The PDK used here is ASAP7 with modified .lib files: the timing, capacitance and power values were changed, while the .lef, .gds and wire RC files are unchanged. All results below are for the modified .lib, and differ from what the original PDK gives.

[config.mk]
export PLATFORM = asap7
export DESIGN_NAME = degamma_lut_init_loader
export DESIGN_NICKNAME = d
export VERILOG_FILES = /design/src/rtl/degamma_pkg.sv /design/src/rtl/degamma_lut_init_loader.sv
export SDC_FILE = /design/constraint.sdc
export NUM_CORES = 1
export LEC_CHECK = 0
export BUFFER_PORTS_ARGS = -buffer_cell BUFx2_ASAP7_75t_R
export CORE_MARGIN = 1
export CORE_UTILIZATION = 23
export CORNER = TC
export CTS_CLUSTER_DIAMETER = 8
export CTS_CLUSTER_SIZE = 14
export DETAILED_ROUTE_END_ITERATION = 6
export GPL_ROUTABILITY_DRIVEN = 1
export GPL_TIMING_DRIVEN = 0
export PLACE_DENSITY = 0.53
export SLEW_MARGIN = 25
export SYNTH_ARGS = -nofsm -noshare
export SYNTH_HDL_FRONTEND = slang
export SYNTH_SLANG_ARGS = --single-unit
export TC_NLDM_LIB_FILES = /design/modified/asap7sc7p5t_AO_RVT_TT_nldm_211120.lib /design/modified/asap7sc7p5t_INVBUF_RVT_TT_nldm_220122.lib /design/modified/asap7sc7p5t_OA_RVT_TT_nldm_211120.lib /design/modified/asap7sc7p5t_SIMPLE_RVT_TT_nldm_211120.lib /design/modified/asap7sc7p5t_SEQ_RVT_TT_nldm_220123.lib
[constraint.sdc]
# times in ps, capacitances in fF
create_clock -name clk -period 565 [get_ports clk]
set_input_delay 28.25 -clock clk [delete_from_list [all_inputs] [get_ports clk]]
set_output_delay 28.25 -clock clk [all_outputs]
set_load 3 [all_outputs]
[src/rtl/degamma_pkg.sv]
// Shared types and constants for the degamma LUT init loader.
package degamma_pkg;

    localparam int unsigned A_BW    = 7;
    localparam int unsigned DW      = 12;
    localparam int unsigned N_ENTRY = 65;

    localparam logic [A_BW-1:0] LAST_IDX = A_BW'(N_ENTRY - 1);

    typedef logic [2*DW-1:0] lut_word_t;

    typedef enum logic [1:0] {
        ST_IDLE,
        ST_PRIME,
        ST_RUN,
        ST_DONE
    } state_t;

endpackage

[src/rtl/degamma_lut_init_loader.sv]
// Copies the even/odd degamma init ROMs into the LUT RAM write port at one entry per cycle.
// Optional monotonicity checker and err port: define DEGAMMA_INIT_MONO_CHECK_EN.
module degamma_lut_init_loader
    import degamma_pkg::*;
(
    input  logic            clk,
    input  logic            rst,
    input  logic            start,
    input  logic            abort,
    output logic            rom_cen,
    output logic [A_BW-1:0] rom_a,
    input  logic [DW-1:0]   rom_q0,
    input  logic [DW-1:0]   rom_q1,
    output logic            lut_wr_en,
    input  logic            lut_wr_ready,
    output logic [A_BW-1:0] lut_wr_addr,
    output lut_word_t       lut_wr_data,
    output logic            busy,
    output logic            done
`ifdef DEGAMMA_INIT_MONO_CHECK_EN
    ,
    output logic            err
`endif
);

    state_t          r_state;
    state_t          w_state_nxt;
    logic [A_BW-1:0] r_idx;
    logic [A_BW-1:0] w_idx_nxt;
    logic            w_xfer;
    logic            w_last;
    logic            w_launch;

    assign w_xfer   = (r_state == ST_RUN) && lut_wr_ready;
    assign w_last   = (r_idx == LAST_IDX);
    assign w_launch = (r_state == ST_IDLE) && start && !abort;

    always_ff @(posedge clk) begin
        if (rst) begin
            r_state <= ST_IDLE;
            r_idx   <= '0;
        end else begin
            r_state <= w_state_nxt;
            r_idx   <= w_idx_nxt;
        end
    end

    // Next state plus outputs; ROM read for idx+1 is issued in the same cycle as the write transfer
    always_comb begin
        w_state_nxt = r_state;
        w_idx_nxt   = r_idx;
        rom_cen     = 1'b1;
        rom_a       = '0;
        lut_wr_en   = 1'b0;
        lut_wr_addr = '0;
        lut_wr_data = '0;
        busy        = 1'b0;
        done        = 1'b0;

        case (r_state)
            ST_IDLE: begin
                if (w_launch) begin
                    w_state_nxt = ST_PRIME;
                    w_idx_nxt   = '0;
                end
            end
            ST_PRIME: begin
                busy    = 1'b1;
                rom_cen = 1'b0;
                rom_a   = '0;
                w_state_nxt = abort ? ST_IDLE : ST_RUN;
            end
            ST_RUN: begin
                busy        = 1'b1;
                lut_wr_en   = 1'b1;
                lut_wr_addr = r_idx;
                lut_wr_data = {rom_q1, rom_q0};
                if (abort) begin
                    w_state_nxt = ST_IDLE;
                end else if (w_xfer) begin
                    if (w_last) begin
                        w_state_nxt = ST_DONE;
                    end else begin
                        rom_cen   = 1'b0;
                        rom_a     = r_idx + A_BW'(1);
                        w_idx_nxt = r_idx + A_BW'(1);
                    end
                end
            end
            ST_DONE: begin
                done        = 1'b1;
                w_state_nxt = ST_IDLE;
            end
            default: begin
                w_state_nxt = ST_IDLE;
            end
        endcase
    end

`ifdef DEGAMMA_INIT_MONO_CHECK_EN
    logic [DW-1:0] r_prev_q0;
    logic [DW-1:0] r_prev_q1;
    logic          r_err;
    logic          w_mono_bad;

    assign w_mono_bad = (rom_q0 < r_prev_q0) || (rom_q1 < r_prev_q1) || (rom_q1 < rom_q0);

    // Sticky until the next accepted start; the first entry has no predecessor to compare
    always_ff @(posedge clk) begin
        if (rst) begin
            r_prev_q0 <= '0;
            r_prev_q1 <= '0;
            r_err     <= 1'b0;
        end else begin
            if (w_launch) begin
                r_err <= 1'b0;
            end else if (w_xfer && (r_idx != '0) && w_mono_bad) begin
                r_err <= 1'b1;
            end
            if (w_xfer) begin
                r_prev_q0 <= rom_q0;
                r_prev_q1 <= rom_q1;
            end
        end
    end

    assign err = r_err;
`endif

endmodule

[asap7_excerpts/config.mk]
# From asap7/config.mk (excerpt)
# The design's config.mk overrides what is set with ?=.
export DONT_USE_CELLS          = *x1p*_ASAP7* *xp*_ASAP7*
export DONT_USE_CELLS          += SDF* ICG*
export IO_PLACER_H             ?= M4
export IO_PLACER_V             ?= M5
export MIN_ROUTING_LAYER       ?= M2
export MIN_CLK_ROUTING_LAYER   ?= M4
export MAX_ROUTING_LAYER       ?= M7
[asap7_excerpts/tech.lef]
# From asap7/lef/asap7_tech_1x_201209.lef (excerpt)
LAYER M1
  TYPE ROUTING ;
  DIRECTION VERTICAL ;
  PITCH 0.036 ;
  WIDTH 0.018 ;
END M1
LAYER M2
  TYPE ROUTING ;
  DIRECTION HORIZONTAL ;
  WIDTH 0.018 ;
  PITCH 0.045 0.036 ;
END M2
LAYER M3
  TYPE ROUTING ;
  DIRECTION VERTICAL ;
  PITCH 0.036 ;
  WIDTH 0.018 ;
END M3
LAYER M4
  TYPE ROUTING ;
  DIRECTION HORIZONTAL ;
  PITCH 0.048 ;
  WIDTH 0.024 ;
END M4
LAYER M5
  TYPE ROUTING ;
  DIRECTION VERTICAL ;
  PITCH 0.048 ;
  WIDTH 0.024 ;
END M5
LAYER M6
  TYPE ROUTING ;
  DIRECTION HORIZONTAL ;
  PITCH 0.064 ;
  WIDTH 0.032 ;
END M6
LAYER M7
  TYPE ROUTING ;
  DIRECTION VERTICAL ;
  PITCH 0.064 ;
  WIDTH 0.032 ;
  TYPE ROUTING ;
  DIRECTION VERTICAL ;
END M7
# From asap7/lef/asap7sc7p5t_28_R_1x_220121a.lef (excerpt)
SITE asap7sc7p5t
  CLASS CORE ;
  SIZE 0.054 BY 0.270 ;
END asap7sc7p5t
[asap7_excerpts/setRC.tcl]
# From asap7/setRC.tcl (excerpt)
# Resistance in kohm and capacitance in fF, per um of wire. Final timing uses extracted values instead.
set_layer_rc -layer M2 -resistance 4.62311E-02 -capacitance 1.84542E-01
set_layer_rc -layer M3 -resistance 3.63251E-02 -capacitance 1.53955E-01
set_layer_rc -layer M4 -resistance 2.03083E-02 -capacitance 1.89434E-01
set_layer_rc -layer M5 -resistance 1.93005E-02 -capacitance 1.71593E-01
set_layer_rc -layer M6 -resistance 1.18619E-02 -capacitance 1.76146E-01
set_layer_rc -layer M7 -resistance 1.25311E-02 -capacitance 1.47030E-01
set_wire_rc -signal -resistance 3.23151E-02 -capacitance 1.73323E-01
set_wire_rc -clock -resistance 5.13971E-02 -capacitance 1.44549E-01
[asap7_excerpts/modified/cells.lib]
/* modified .lib (not the original values) */
/* An excerpt, not the whole library; the values are the modified ones that the flow read. It holds,
   for a selection of cell families, the type with the most total area after synthesis. It also
   covers part of the worst setup path after layout. Some of that path's arcs have their delay
   table, with only the index points near the path's slews and loads. The other tables are samples,
   cut to their first index points. All files have the units and conditions of the first. Other
   cells, attributes and tables are omitted. */
/* /design/modified/asap7sc7p5t_AO_RVT_TT_nldm_211120.lib (modified) */
library (asap7sc7p5t_AO_RVT_TT_nldm_211120) {
  delay_model : table_lookup;
  capacitive_load_unit (1,ff);
  leakage_power_unit : "1pW";
  time_unit : "1ps";
  voltage_unit : "1V";
  nom_voltage : 0.7;
  lu_table_template (delay_template_7x7_x1) {
    variable_1 : input_net_transition;
    variable_2 : total_output_net_capacitance;
  }
  cell (AO211x2_ASAP7_75t_R) {
    area : 0.23328;
    leakage_power () {
      value : 221.563;
    }
    pin (Y) {
      direction : output;
      function : "(A1 * A2) + (B) + (C)";
      timing () {
        related_pin : "A1";
        timing_sense : positive_unate;
        timing_type : combinational;
        cell_rise (delay_template_7x7_x1) {
          index_1 ("5, 10");
          index_2 ("1.44, 2.88, 5.76");
          values ( \
            "32.5624, 37.2474, 45.2311", \
            "34.2148, 38.9273, 46.9132" \
          );
        }
      }
    }
    pin (A1) {
      direction : input;
      capacitance : 0.732768;
      rise_capacitance : 0.720677;
      fall_capacitance : 0.732768;
    }
    pin (A2) {
      direction : input;
      capacitance : 0.690436;
      rise_capacitance : 0.684282;
      fall_capacitance : 0.690436;
    }
    pin (B) {
      direction : input;
      capacitance : 0.664309;
      rise_capacitance : 0.653213;
      fall_capacitance : 0.664309;
    }
    pin (C) {
      direction : input;
      capacitance : 0.696494;
      rise_capacitance : 0.696494;
      fall_capacitance : 0.695017;
    }
  }
}
/* /design/modified/asap7sc7p5t_INVBUF_RVT_TT_nldm_220122.lib (modified) */
library (asap7sc7p5t_INVBUF_RVT_TT_nldm_211120) {
  lu_table_template (delay_template_7x7_x1) {
    variable_1 : input_net_transition;
    variable_2 : total_output_net_capacitance;
  }
  cell (BUFx2_ASAP7_75t_R) {
    area : 0.0729;
    leakage_power () {
      value : 115.962;
    }
    pin (Y) {
      direction : output;
      function : "A";
      timing () {
        related_pin : "A";
        timing_sense : positive_unate;
        timing_type : combinational;
        cell_fall (delay_template_7x7_x1) {
          index_1 ("5, 10, 20");
          index_2 ("2.88, 5.76, 11.52");
          values ( \
            "29.4792, 36.6893, 49.9484", \
            "31.8178, 39.0287, 52.2885", \
            "36.7422, 43.8612, 57.2608" \
          );
        }
      }
    }
    pin (A) {
      direction : input;
      capacitance : 0.443452;
      rise_capacitance : 0.443452;
      fall_capacitance : 0.443411;
    }
  }
  cell (INVx1_ASAP7_75t_R) {
    area : 0.04374;
    leakage_power () {
      value : 54.7399;
    }
    pin (Y) {
      direction : output;
      function : "!A";
      timing () {
        related_pin : "A";
        timing_sense : negative_unate;
        timing_type : combinational;
        cell_rise (delay_template_7x7_x1) {
          index_1 ("5, 10");
          index_2 ("0.72, 1.44, 2.88");
          values ( \
            "10.7752, 15.3524, 24.2978", \
            "13.571, 18.1208, 27.0081" \
          );
        }
      }
    }
    pin (A) {
      direction : input;
      capacitance : 0.409152;
      rise_capacitance : 0.409152;
      fall_capacitance : 0.408967;
    }
  }
}
/* /design/modified/asap7sc7p5t_OA_RVT_TT_nldm_211120.lib (modified) */
library (asap7sc7p5t_OA_RVT_TT_nldm_211120) {
  lu_table_template (delay_template_7x7_x1) {
    variable_1 : input_net_transition;
    variable_2 : total_output_net_capacitance;
  }
  cell (OA211x2_ASAP7_75t_R) {
    area : 0.11664;
    leakage_power () {
      value : 177.46;
    }
    pin (Y) {
      direction : output;
      function : "(A1 * B * C) + (A2 * B * C)";
    }
    pin (A1) {
      direction : input;
      capacitance : 0.47833;
      rise_capacitance : 0.473461;
      fall_capacitance : 0.47833;
    }
    pin (A2) {
      direction : input;
      capacitance : 0.50657;
      rise_capacitance : 0.506318;
      fall_capacitance : 0.50657;
    }
    pin (B) {
      direction : input;
      capacitance : 0.385936;
      rise_capacitance : 0.385936;
      fall_capacitance : 0.379798;
    }
    pin (C) {
      direction : input;
      capacitance : 0.396365;
      rise_capacitance : 0.396365;
      fall_capacitance : 0.387939;
    }
  }
  cell (OA21x2_ASAP7_75t_R) {
    area : 0.10206;
    pin (Y) {
      direction : output;
      function : "(A1 * B) + (A2 * B)";
      timing () {
        related_pin : "A1";
        timing_sense : positive_unate;
        timing_type : combinational;
        cell_fall (delay_template_7x7_x1) {
          index_1 ("5, 10, 20");
          index_2 ("1.44, 2.88");
          values ( \
            "23.6205, 27.0721", \
            "24.8656, 28.3077", \
            "27.364, 30.802" \
          );
        }
      }
    }
    pin (A1) {
      direction : input;
      capacitance : 0.54359;
      rise_capacitance : 0.536202;
      fall_capacitance : 0.54359;
    }
    pin (A2) {
      direction : input;
      capacitance : 0.573193;
      rise_capacitance : 0.572246;
      fall_capacitance : 0.573193;
    }
    pin (B) {
      direction : input;
      capacitance : 0.561201;
      rise_capacitance : 0.561201;
      fall_capacitance : 0.553809;
    }
  }
}
/* /design/modified/asap7sc7p5t_SIMPLE_RVT_TT_nldm_211120.lib (modified) */
library (asap7sc7p5t_SIMPLE_RVT_TT_nldm_211120) {
  lu_table_template (delay_template_7x7_x1) {
    variable_1 : input_net_transition;
    variable_2 : total_output_net_capacitance;
  }
  power_lut_template (power_template_7x7_x1) {
    variable_1 : input_transition_time;
    variable_2 : total_output_net_capacitance;
  }
  cell (AND2x2_ASAP7_75t_R) {
    area : 0.08748;
    pin (Y) {
      direction : output;
      function : "(A * B)";
      timing () {
        related_pin : "B";
        timing_sense : positive_unate;
        timing_type : combinational;
        cell_fall (delay_template_7x7_x1) {
          index_1 ("10, 20");
          index_2 ("1.44, 2.88, 5.76");
          values ( \
            "22.5607, 25.9524, 31.7239", \
            "26.566, 29.9357, 35.7231" \
          );
        }
      }
    }
    pin (A) {
      direction : input;
      capacitance : 0.376994;
      rise_capacitance : 0.376994;
      fall_capacitance : 0.36668;
    }
    pin (B) {
      direction : input;
      capacitance : 0.410531;
      rise_capacitance : 0.410299;
      fall_capacitance : 0.410531;
    }
  }
  cell (AND3x1_ASAP7_75t_R) {
    area : 0.08748;
    leakage_power () {
      value : 93.7068;
    }
    pin (Y) {
      direction : output;
      function : "(A * B * C)";
      internal_power () {
        related_pin : "C";
        rise_power (power_template_7x7_x1) {
          index_1 ("5, 10, 20");
          index_2 ("0.72, 1.44, 2.88");
          values ( \
            "0.0865348, 0.0903096, 0.0943668", \
            "0.0836892, 0.087291, 0.0913725", \
            "0.079494, 0.0827619, 0.0847894" \
          );
        }
      }
    }
    pin (A) {
      direction : input;
      capacitance : 0.460009;
      rise_capacitance : 0.4595;
      fall_capacitance : 0.460009;
    }
    pin (B) {
      direction : input;
      capacitance : 0.431352;
      rise_capacitance : 0.431352;
      fall_capacitance : 0.422059;
    }
    pin (C) {
      direction : input;
      capacitance : 0.430786;
      rise_capacitance : 0.430786;
      fall_capacitance : 0.420636;
    }
  }
  cell (NAND2x1_ASAP7_75t_R) {
    area : 0.08748;
    leakage_power () {
      value : 62.0401;
    }
    pin (Y) {
      direction : output;
      function : "(!A) + (!B)";
      timing () {
        related_pin : "A";
        timing_sense : negative_unate;
        timing_type : combinational;
        cell_rise (delay_template_7x7_x1) {
          index_1 ("5, 10, 20");
          index_2 ("0.72, 1.44");
          values ( \
            "16.292, 20.9458", \
            "18.9852, 23.7918", \
            "24.7286, 29.4446" \
          );
        }
      }
    }
    pin (A) {
      direction : input;
      capacitance : 0.742637;
      rise_capacitance : 0.742637;
      fall_capacitance : 0.715478;
    }
    pin (B) {
      direction : input;
      capacitance : 0.742748;
      rise_capacitance : 0.741632;
      fall_capacitance : 0.742748;
    }
  }
  cell (NOR2x1_ASAP7_75t_R) {
    area : 0.08748;
    leakage_power () {
      value : 63.1884;
    }
    pin (Y) {
      direction : output;
      function : "(!A * !B)";
      timing () {
        related_pin : "A";
        timing_sense : negative_unate;
        timing_type : combinational;
        cell_rise (delay_template_7x7_x1) {
          index_1 ("5, 10");
          index_2 ("0.72, 1.44");
          values ( \
            "12.6298, 16.4477", \
            "14.6759, 18.524" \
          );
        }
      }
      internal_power () {
        related_pin : "B";
        rise_power (power_template_7x7_x1) {
          index_1 ("5, 10");
          index_2 ("0.72, 1.44, 2.88");
          values ( \
            "0.228081, 0.232551, 0.235763", \
            "0.22085, 0.227728, 0.229636" \
          );
        }
      }
    }
    pin (A) {
      direction : input;
      capacitance : 0.64087;
      rise_capacitance : 0.616796;
      fall_capacitance : 0.64087;
    }
    pin (B) {
      direction : input;
      capacitance : 0.650995;
      rise_capacitance : 0.650995;
      fall_capacitance : 0.649414;
    }
  }
  cell (OR2x2_ASAP7_75t_R) {
    area : 0.08748;
    pin (Y) {
      direction : output;
      function : "(A) + (B)";
      timing () {
        related_pin : "B";
        timing_sense : positive_unate;
        timing_type : combinational;
        cell_fall (delay_template_7x7_x1) {
          index_1 ("10, 20, 40, 80");
          index_2 ("1.44, 2.88, 5.76");
          values ( \
            "25.0626, 28.6234, 34.5456", \
            "28.4146, 31.9759, 37.9031", \
            "34.5967, 38.2116, 44.1689", \
            "43.3212, 47.0974, 53.2429" \
          );
        }
      }
    }
    pin (A) {
      direction : input;
      capacitance : 0.400306;
      rise_capacitance : 0.391412;
      fall_capacitance : 0.400306;
    }
    pin (B) {
      direction : input;
      capacitance : 0.411404;
      rise_capacitance : 0.411404;
      fall_capacitance : 0.410452;
    }
  }
  cell (OR3x1_ASAP7_75t_R) {
    area : 0.08748;
    leakage_power () {
      value : 111.629;
    }
    pin (Y) {
      direction : output;
      function : "(A) + (B) + (C)";
    }
    pin (A) {
      direction : input;
      capacitance : 0.467292;
      rise_capacitance : 0.467292;
      fall_capacitance : 0.465635;
    }
    pin (B) {
      direction : input;
      capacitance : 0.436919;
      rise_capacitance : 0.427977;
      fall_capacitance : 0.436919;
    }
    pin (C) {
      direction : input;
      capacitance : 0.437145;
      rise_capacitance : 0.427369;
      fall_capacitance : 0.437145;
    }
  }
  cell (OR5x1_ASAP7_75t_R) {
    area : 0.11664;
    pin (Y) {
      direction : output;
      function : "(A) + (B) + (C) + (D) + (E)";
      timing () {
        related_pin : "E";
        timing_sense : positive_unate;
        timing_type : combinational;
        cell_fall (delay_template_7x7_x1) {
          index_1 ("20, 40");
          index_2 ("1.44, 2.88, 5.76");
          values ( \
            "55.0585, 62.6296, 74.9633", \
            "58.4326, 65.993, 78.3251" \
          );
        }
      }
    }
    pin (A) {
      direction : input;
      capacitance : 0.408162;
      rise_capacitance : 0.408162;
      fall_capacitance : 0.407085;
    }
    pin (B) {
      direction : input;
      capacitance : 0.371037;
      rise_capacitance : 0.361943;
      fall_capacitance : 0.371037;
    }
    pin (C) {
      direction : input;
      capacitance : 0.369725;
      rise_capacitance : 0.36037;
      fall_capacitance : 0.369725;
    }
    pin (D) {
      direction : input;
      capacitance : 0.370222;
      rise_capacitance : 0.361062;
      fall_capacitance : 0.370222;
    }
    pin (E) {
      direction : input;
      capacitance : 0.399696;
      rise_capacitance : 0.389872;
      fall_capacitance : 0.399696;
    }
  }
  cell (XOR2x2_ASAP7_75t_R) {
    area : 0.16038;
    leakage_power () {
      value : 217.758;
    }
    pin (Y) {
      direction : output;
      function : "(A * !B) + (!A * B)";
      timing () {
        related_pin : "A";
        timing_sense : positive_unate;
        timing_type : combinational;
        when : "!B";
        cell_rise (delay_template_7x7_x1) {
          index_1 ("5, 10, 20");
          index_2 ("1.44, 2.88, 5.76");
          values ( \
            "34.9399, 40.8656, 51.0212", \
            "36.7697, 42.6913, 52.8467", \
            "40.1624, 46.0563, 56.1764" \
          );
        }
      }
    }
    pin (A) {
      direction : input;
      capacitance : 0.690628;
      rise_capacitance : 0.62936;
      fall_capacitance : 0.690628;
    }
    pin (B) {
      direction : input;
      capacitance : 0.729023;
      rise_capacitance : 0.729023;
      fall_capacitance : 0.723253;
    }
  }
}
/* /design/modified/asap7sc7p5t_SEQ_RVT_TT_nldm_220123.lib (modified) */
library (asap7sc7p5t_SEQ_RVT_TT_nldm_220123) {
  lu_table_template (delay_template_7x7) {
    variable_1 : input_net_transition;
    variable_2 : total_output_net_capacitance;
  }
  power_lut_template (passive_power_template_7x1) {
    variable_1 : input_transition_time;
  }
  cell (DFFHQNx1_ASAP7_75t_R) {
    area : 0.2916;
    leakage_power () {
      value : 174.6;
    }
    pin (QN) {
      direction : output;
      function : "IQN";
      timing () {
        related_pin : "CLK";
        timing_sense : non_unate;
        timing_type : rising_edge;
        cell_fall (delay_template_7x7) {
          index_1 ("10, 20, 40");
          index_2 ("0.72, 1.44");
          values ( \
            "42.8931, 47.6535", \
            "45.8701, 50.6319", \
            "51.0003, 55.7547" \
          );
        }
      }
    }
    pin (CLK) {
      direction : input;
      capacitance : 0.365547;
      rise_capacitance : 0.36534;
      fall_capacitance : 0.365547;
      internal_power () {
        when : "(!D * !QN)";
        fall_power (passive_power_template_7x1) {
          index_1 ("5, 10, 20");
          values ( \
            "0.550884, 0.547589, 0.541926" \
          );
        }
      }
    }
    pin (D) {
      direction : input;
      capacitance : 0.430293;
      rise_capacitance : 0.430293;
      fall_capacitance : 0.427894;
    }
    ff (IQN,IQNN) {
      clocked_on : "CLK";
      next_state : "!D";
    }
  }
}
# results with the modified .lib
---- Cells and area after synthesis, for the excerpt's cell types ----
instances and area
  library cell      count  area (um^2)
  AND3x1            43     3.762
  DFFHQNx1          9      2.624
  NOR2x1            11     0.962
  AO211x2           3      0.700
  BUFx2             8      0.583
  OA211x2           5      0.583
  NAND2x1           6      0.525
  INVx1             11     0.481
  OR3x1             5      0.437
  OR2x2             4      0.350
  XOR2x2            2      0.321
  AND2x2            3      0.262
  OA21x2            2      0.204
  OR5x1             1      0.117
  other types (16)  24     2.668
  all cells         137    14.580

---- Cell delays on the worst setup path of the routed design ----
With extracted wires. A load is pins plus wire; the timer also models wire resistance, so a delay can differ from the table's value at that load.
start of the path
  path type ............................... register -> output
  launch clock arrival .................... 52.7 ps
arcs
  library cell  timing arc  edges         wire delay to the input (ps)  slew at the input (ps)  fanout  output load (fF)  arc delay (ps)
  DFFHQNx1      CLK -> QN   rise -> fall  0.0                           23.1                    2       0.96              48.2
  BUFx2         A -> Y      fall -> fall  0.0                           18.6                    10      6.27              44.1
  OR5x1         E -> Y      fall -> fall  0.8                           36.4                    5       3.32              67.1
  OR2x2         B -> Y      fall -> fall  0.4                           37.2                    4       2.24              35.7
  AND2x2        B -> Y      fall -> fall  0.1                           15.3                    1       0.60              22.7
  OA21x2        A1 -> Y     fall -> fall  0.0                           9.1                     1       0.48              22.3
  BUFx2         A -> Y      fall -> fall  0.0                           8.5                     1       3.10              31.5
end of the path
  data arrival time ....................... 326.0 ps
  data required time ...................... 536.8 ps
  slack ................................... 210.8 ps

# results with the modified .lib
==> results.txt <==
----------------------------------------------------
[Run status]
  Status ... finished clean

[Global routing]
  Global-route congestion overflow total ... 0
  Number of global-route vias before repair ... 1438
  Global-route total usage across every layer ... 5.25%
  Pin count of the biggest net entering global routing ... 11
  First-pass GRT wire length ... 664 um

[Detailed routing]
  Drt first pass iters ... 4
  Sum of M4 wire segment lengths after detailed routing ... 33 um
  Top metal layer carrying routed signals ... M5
  Routed M2 length ... 150 um
  Number of vias after detailed routing ... 1509
  DRC viols ... 0
  Vias per std cell ... 5.63
  Routed wl M3 ... 199 um
  Iteration-0 DRC count of the detailed router ... 9
  Routed length per placed instance ... 1.62 um
  Antenna Violating Nets Remaining ... 0
  Total wirelength of the detailed-routed design ... 434 um

[Pwr]
  Power per cell area ... 1810 mW/mm2
  Worst VDD drop ... 0.447 mV
  Lkg Pwr ... 20.5 nW
  Final Power ... 0.0390 mW

[Clock network]
  Clock Tree Buf Depth ... 2
  Number of buffers created by CTS ... 3
  Postcts setup bufs ... 0
  H-tree depth ... 1
  TritonCTS sink count ... 9
  TritonCTS clock tree ... done
  CTS root buf ... BUFx2_ASAP7_75t_R
  Post-CTS sizing ... 0
  Worst-path clk slew ... 23 ps
  Cts hold-fix bufs ... 0
  Worst skew pair latency ... 53 ps

[Final layout]
  Reg area ... 2.62 um2
  Commonest non-fill, non-tap cells in the layout ... BUFx2_ASAP7_75t_R (80), AND3x1_ASAP7_75t_R (43), INVx1_ASAP7_75t_R (12), NOR2x1_ASAP7_75t_R (11), DFFHQNx1_ASAP7_75t_R (9)
  Leading cell type in the layout, fill and taps excluded ... BUFx2_ASAP7_75t_R
  N_diodes ... 0
  Footprint of the multi-input gates ... 10.2 um2
  Number of filler cells placed in the layout ... 363
  Design Area, Final ... 21.6 um2
  Non-Filler Instances ... 268
  Area added between synthesis and finish ... 47.9%
  Ratio of cells with drive above 1 in the final layout ... 52.4%
  Final layout net count ... 240

[Place]
  Post-Place Cell Area ... 21.3 um2
  Cells after DPL ... 264
  DP Wirelength ... 355 um
  Last weighted congestion value of the routability-driven placer ... 0.527
  Setup WS pre-CTS ... 270 ps
  Port buffer count ... 69

[Synthesis]
  Sequential cell area fraction in the yosys report ... 18.0%
  Area share of the leading cell type in the synthesized netlist ... 25.8%
  Dominant cell type by area after synthesis ... AND3x1_ASAP7_75t_R
  Number of nets in the synthesized netlist ... 166
  Distinct cell type count of the synthesized netlist ... 30
  Warning count from the yosys run ... 1
  Cell count after synthesis ... 137
  Average footprint of a synthesized cell ... 0.106 um2
  Largest cells by area after synthesis ... AND3x1_ASAP7_75t_R (26%), DFFHQNx1_ASAP7_75t_R (18%), NOR2x1_ASAP7_75t_R (6.6%), AO211x2_ASAP7_75t_R (4.8%), BUFx2_ASAP7_75t_R (4.0%)
  Flip-flop and latch count after synthesis ... 9
  Summed instance area of the synthesized netlist ... 14.6 um2

[Timing]
  Accumulated negative setup slack ... 0 ps
  Endpoints failing hold ... 0
  Remaining max-slew budget at the tightest pin ... 83.1%
  Number of setup violations in the final report ... 0
  Max frequency ... 2.82 GHz
  Clock period minus worst slack ... 354 ps
  Slew at the pin closest to its max-slew limit ... 53.9 ps
  Smallest setup slack after layout ... 211 ps
  Unrepaired setup endpoints after global routing ... no
  Fraction of the cycle the final worst path needs ... 62.7%
  Final max-slew violation count ... 0
  Clock tree skew after final layout ... 2.20 ps

[Setup path]
  Critical path type ... reg2out
  Worst Setup End Kind ... primary output
  Arrival time of data at the critical path endpoint ... 326 ps
  Crit Reg-Reg Endpoint ... r_idx[2]$_SDFFE_PP0P_
  Worst setup path startpoint ... r_idx[0]$_SDFFE_PP0P_
  Cells on worst reg2reg path ... 6
  Worst-case register-to-register setup slack ... 288 ps
  Launching element type of the critical path ... register
  Peak fanout along the critical path ... 10
  Startpoint of the lowest-slack register-to-register path ... r_state[0]$_SDFFE_PP0P_
  Required time at the worst-slack endpoint ... 537 ps

[Floorplan]
  Core footprint ... 61.7 um2
  Total number of placement rows ... 29
  Effective utilization at floorplan ... 23.6%
  Die Outline Area ... 99.2 um2
  Die outline height ... 9.96 um
  X dimension of the die ... 9.96 um
  Count of pins on the block boundary ... 71

[Job]
  Maxcap violations ... 0

[Hold path]
  Min-delay src ... abort
  Worst hold path endpoint ... r_state[1]$_SDFFE_PP0P_
  Worst hold stages ... 3
  Hold WC Path Type ... in2reg

----------------------------------------------------
==> cells by family (layout without fill, tap and decap cells) <==
| logic type | after synthesis | after routing | synth area share (%) |
|---|---|---|---|
| AO/OA/AOI/OAI | 17 | 17 | 16.0 |
| XOR/XNOR | 2 | 2 | 2.20 |
| buffers and inverters | 27 | 100 | 12.3 |
| flip-flops | 9 | 9 | 18.0 |
| AND/OR/NAND/NOR | 82 | 82 | 51.5 |
==> worst max path at each step <==
| stage | to | slack [ps] | cells past startpoint |
|---|---|---|---|
| 3_5_place_dp | rom_a[2] | 270 | 6 |
| 5_1_grt | rom_a[3] | 197 | 6 |
| 3_3_place_gp | rom_a[6] | 269 | 6 |
| 4_1_cts | rom_a[2] | 210 | 6 |
| 2_1_floorplan | rom_a[6] | 311 | 5 |
| 6_report | rom_a[6] | 211 | 6 |
==> routing by layer <==
layer  up-vias  GRT usage [%]
M7           -              0
M6           0              0
M5           0           3.34
M4          58           2.01
M3          94           10.1
M2         728           10.2
M1         629              -
==> registers in the layout, indices dropped and copies added, names as in the netlist <==
| signal | cells |
|---|---|
| r_idx | 7 |
| r_state | 2 |
==> through the flow <==
| stage | utilization (%) | hold slack [ps] |
|---|---|---|
| finish | 34.9 | 20.4 |
| global route | 34.9 | 21.1 |
| CTS | 34.9 | 20.9 |
| detailed placement | 34.5 | 79.7 |
| global placement | 34.5 | 79.8 |
| floorplan | - | 46.6 |
==> layout make-up <==
| cell class | count | share of cell area, % |
|---|---|---|
| inverters | 14 | 3.18 |
| multi-input cells | 101 | 47.1 |
| well taps | 58 | 7.84 |
| flip-flops and latches | 9 | 12.2 |
| clock buffers | 3 | 1.01 |
| plain buffers | 13 | 5.14 |
| repair buffers | 69 | 23.3 |
| clock inverters | 1 | 0.203 |
==> report_power, final <==
part           switching, mW  total [mW]  internal (mW)
logic                0.00515     0.00992        0.00475
registers           0.000185      0.0184         0.0182
clock network        0.00606      0.0107        0.00462
total                 0.0114      0.0390         0.0276
==> synth_stat cells, drive strengths merged <==
library cell	instances
AO32	3
INV	14
NAND2	7
OR4	2
OA211	5
AND3	43
AO221	2
AOI21	1
NOR2	12
AND5	1
OR2	4
AO211	3
OA21	2
AND4	3
AO21	1
OR5	1
AND2	3
XOR2	2
NAND3	1
BUF	13
DFFHQN	9
OR3	5
==> worst max-delay path, stage by stage (launching register included) <==
cell,delay (ps)
DFFHQNx1_ASAP7_75t_R,48
BUFx2_ASAP7_75t_R,44
OR5x1_ASAP7_75t_R,67
OR2x2_ASAP7_75t_R,36
AND2x2_ASAP7_75t_R,23
OA21x2_ASAP7_75t_R,22
BUFx2_ASAP7_75t_R,32
Power figures use the tool's default switching activity.
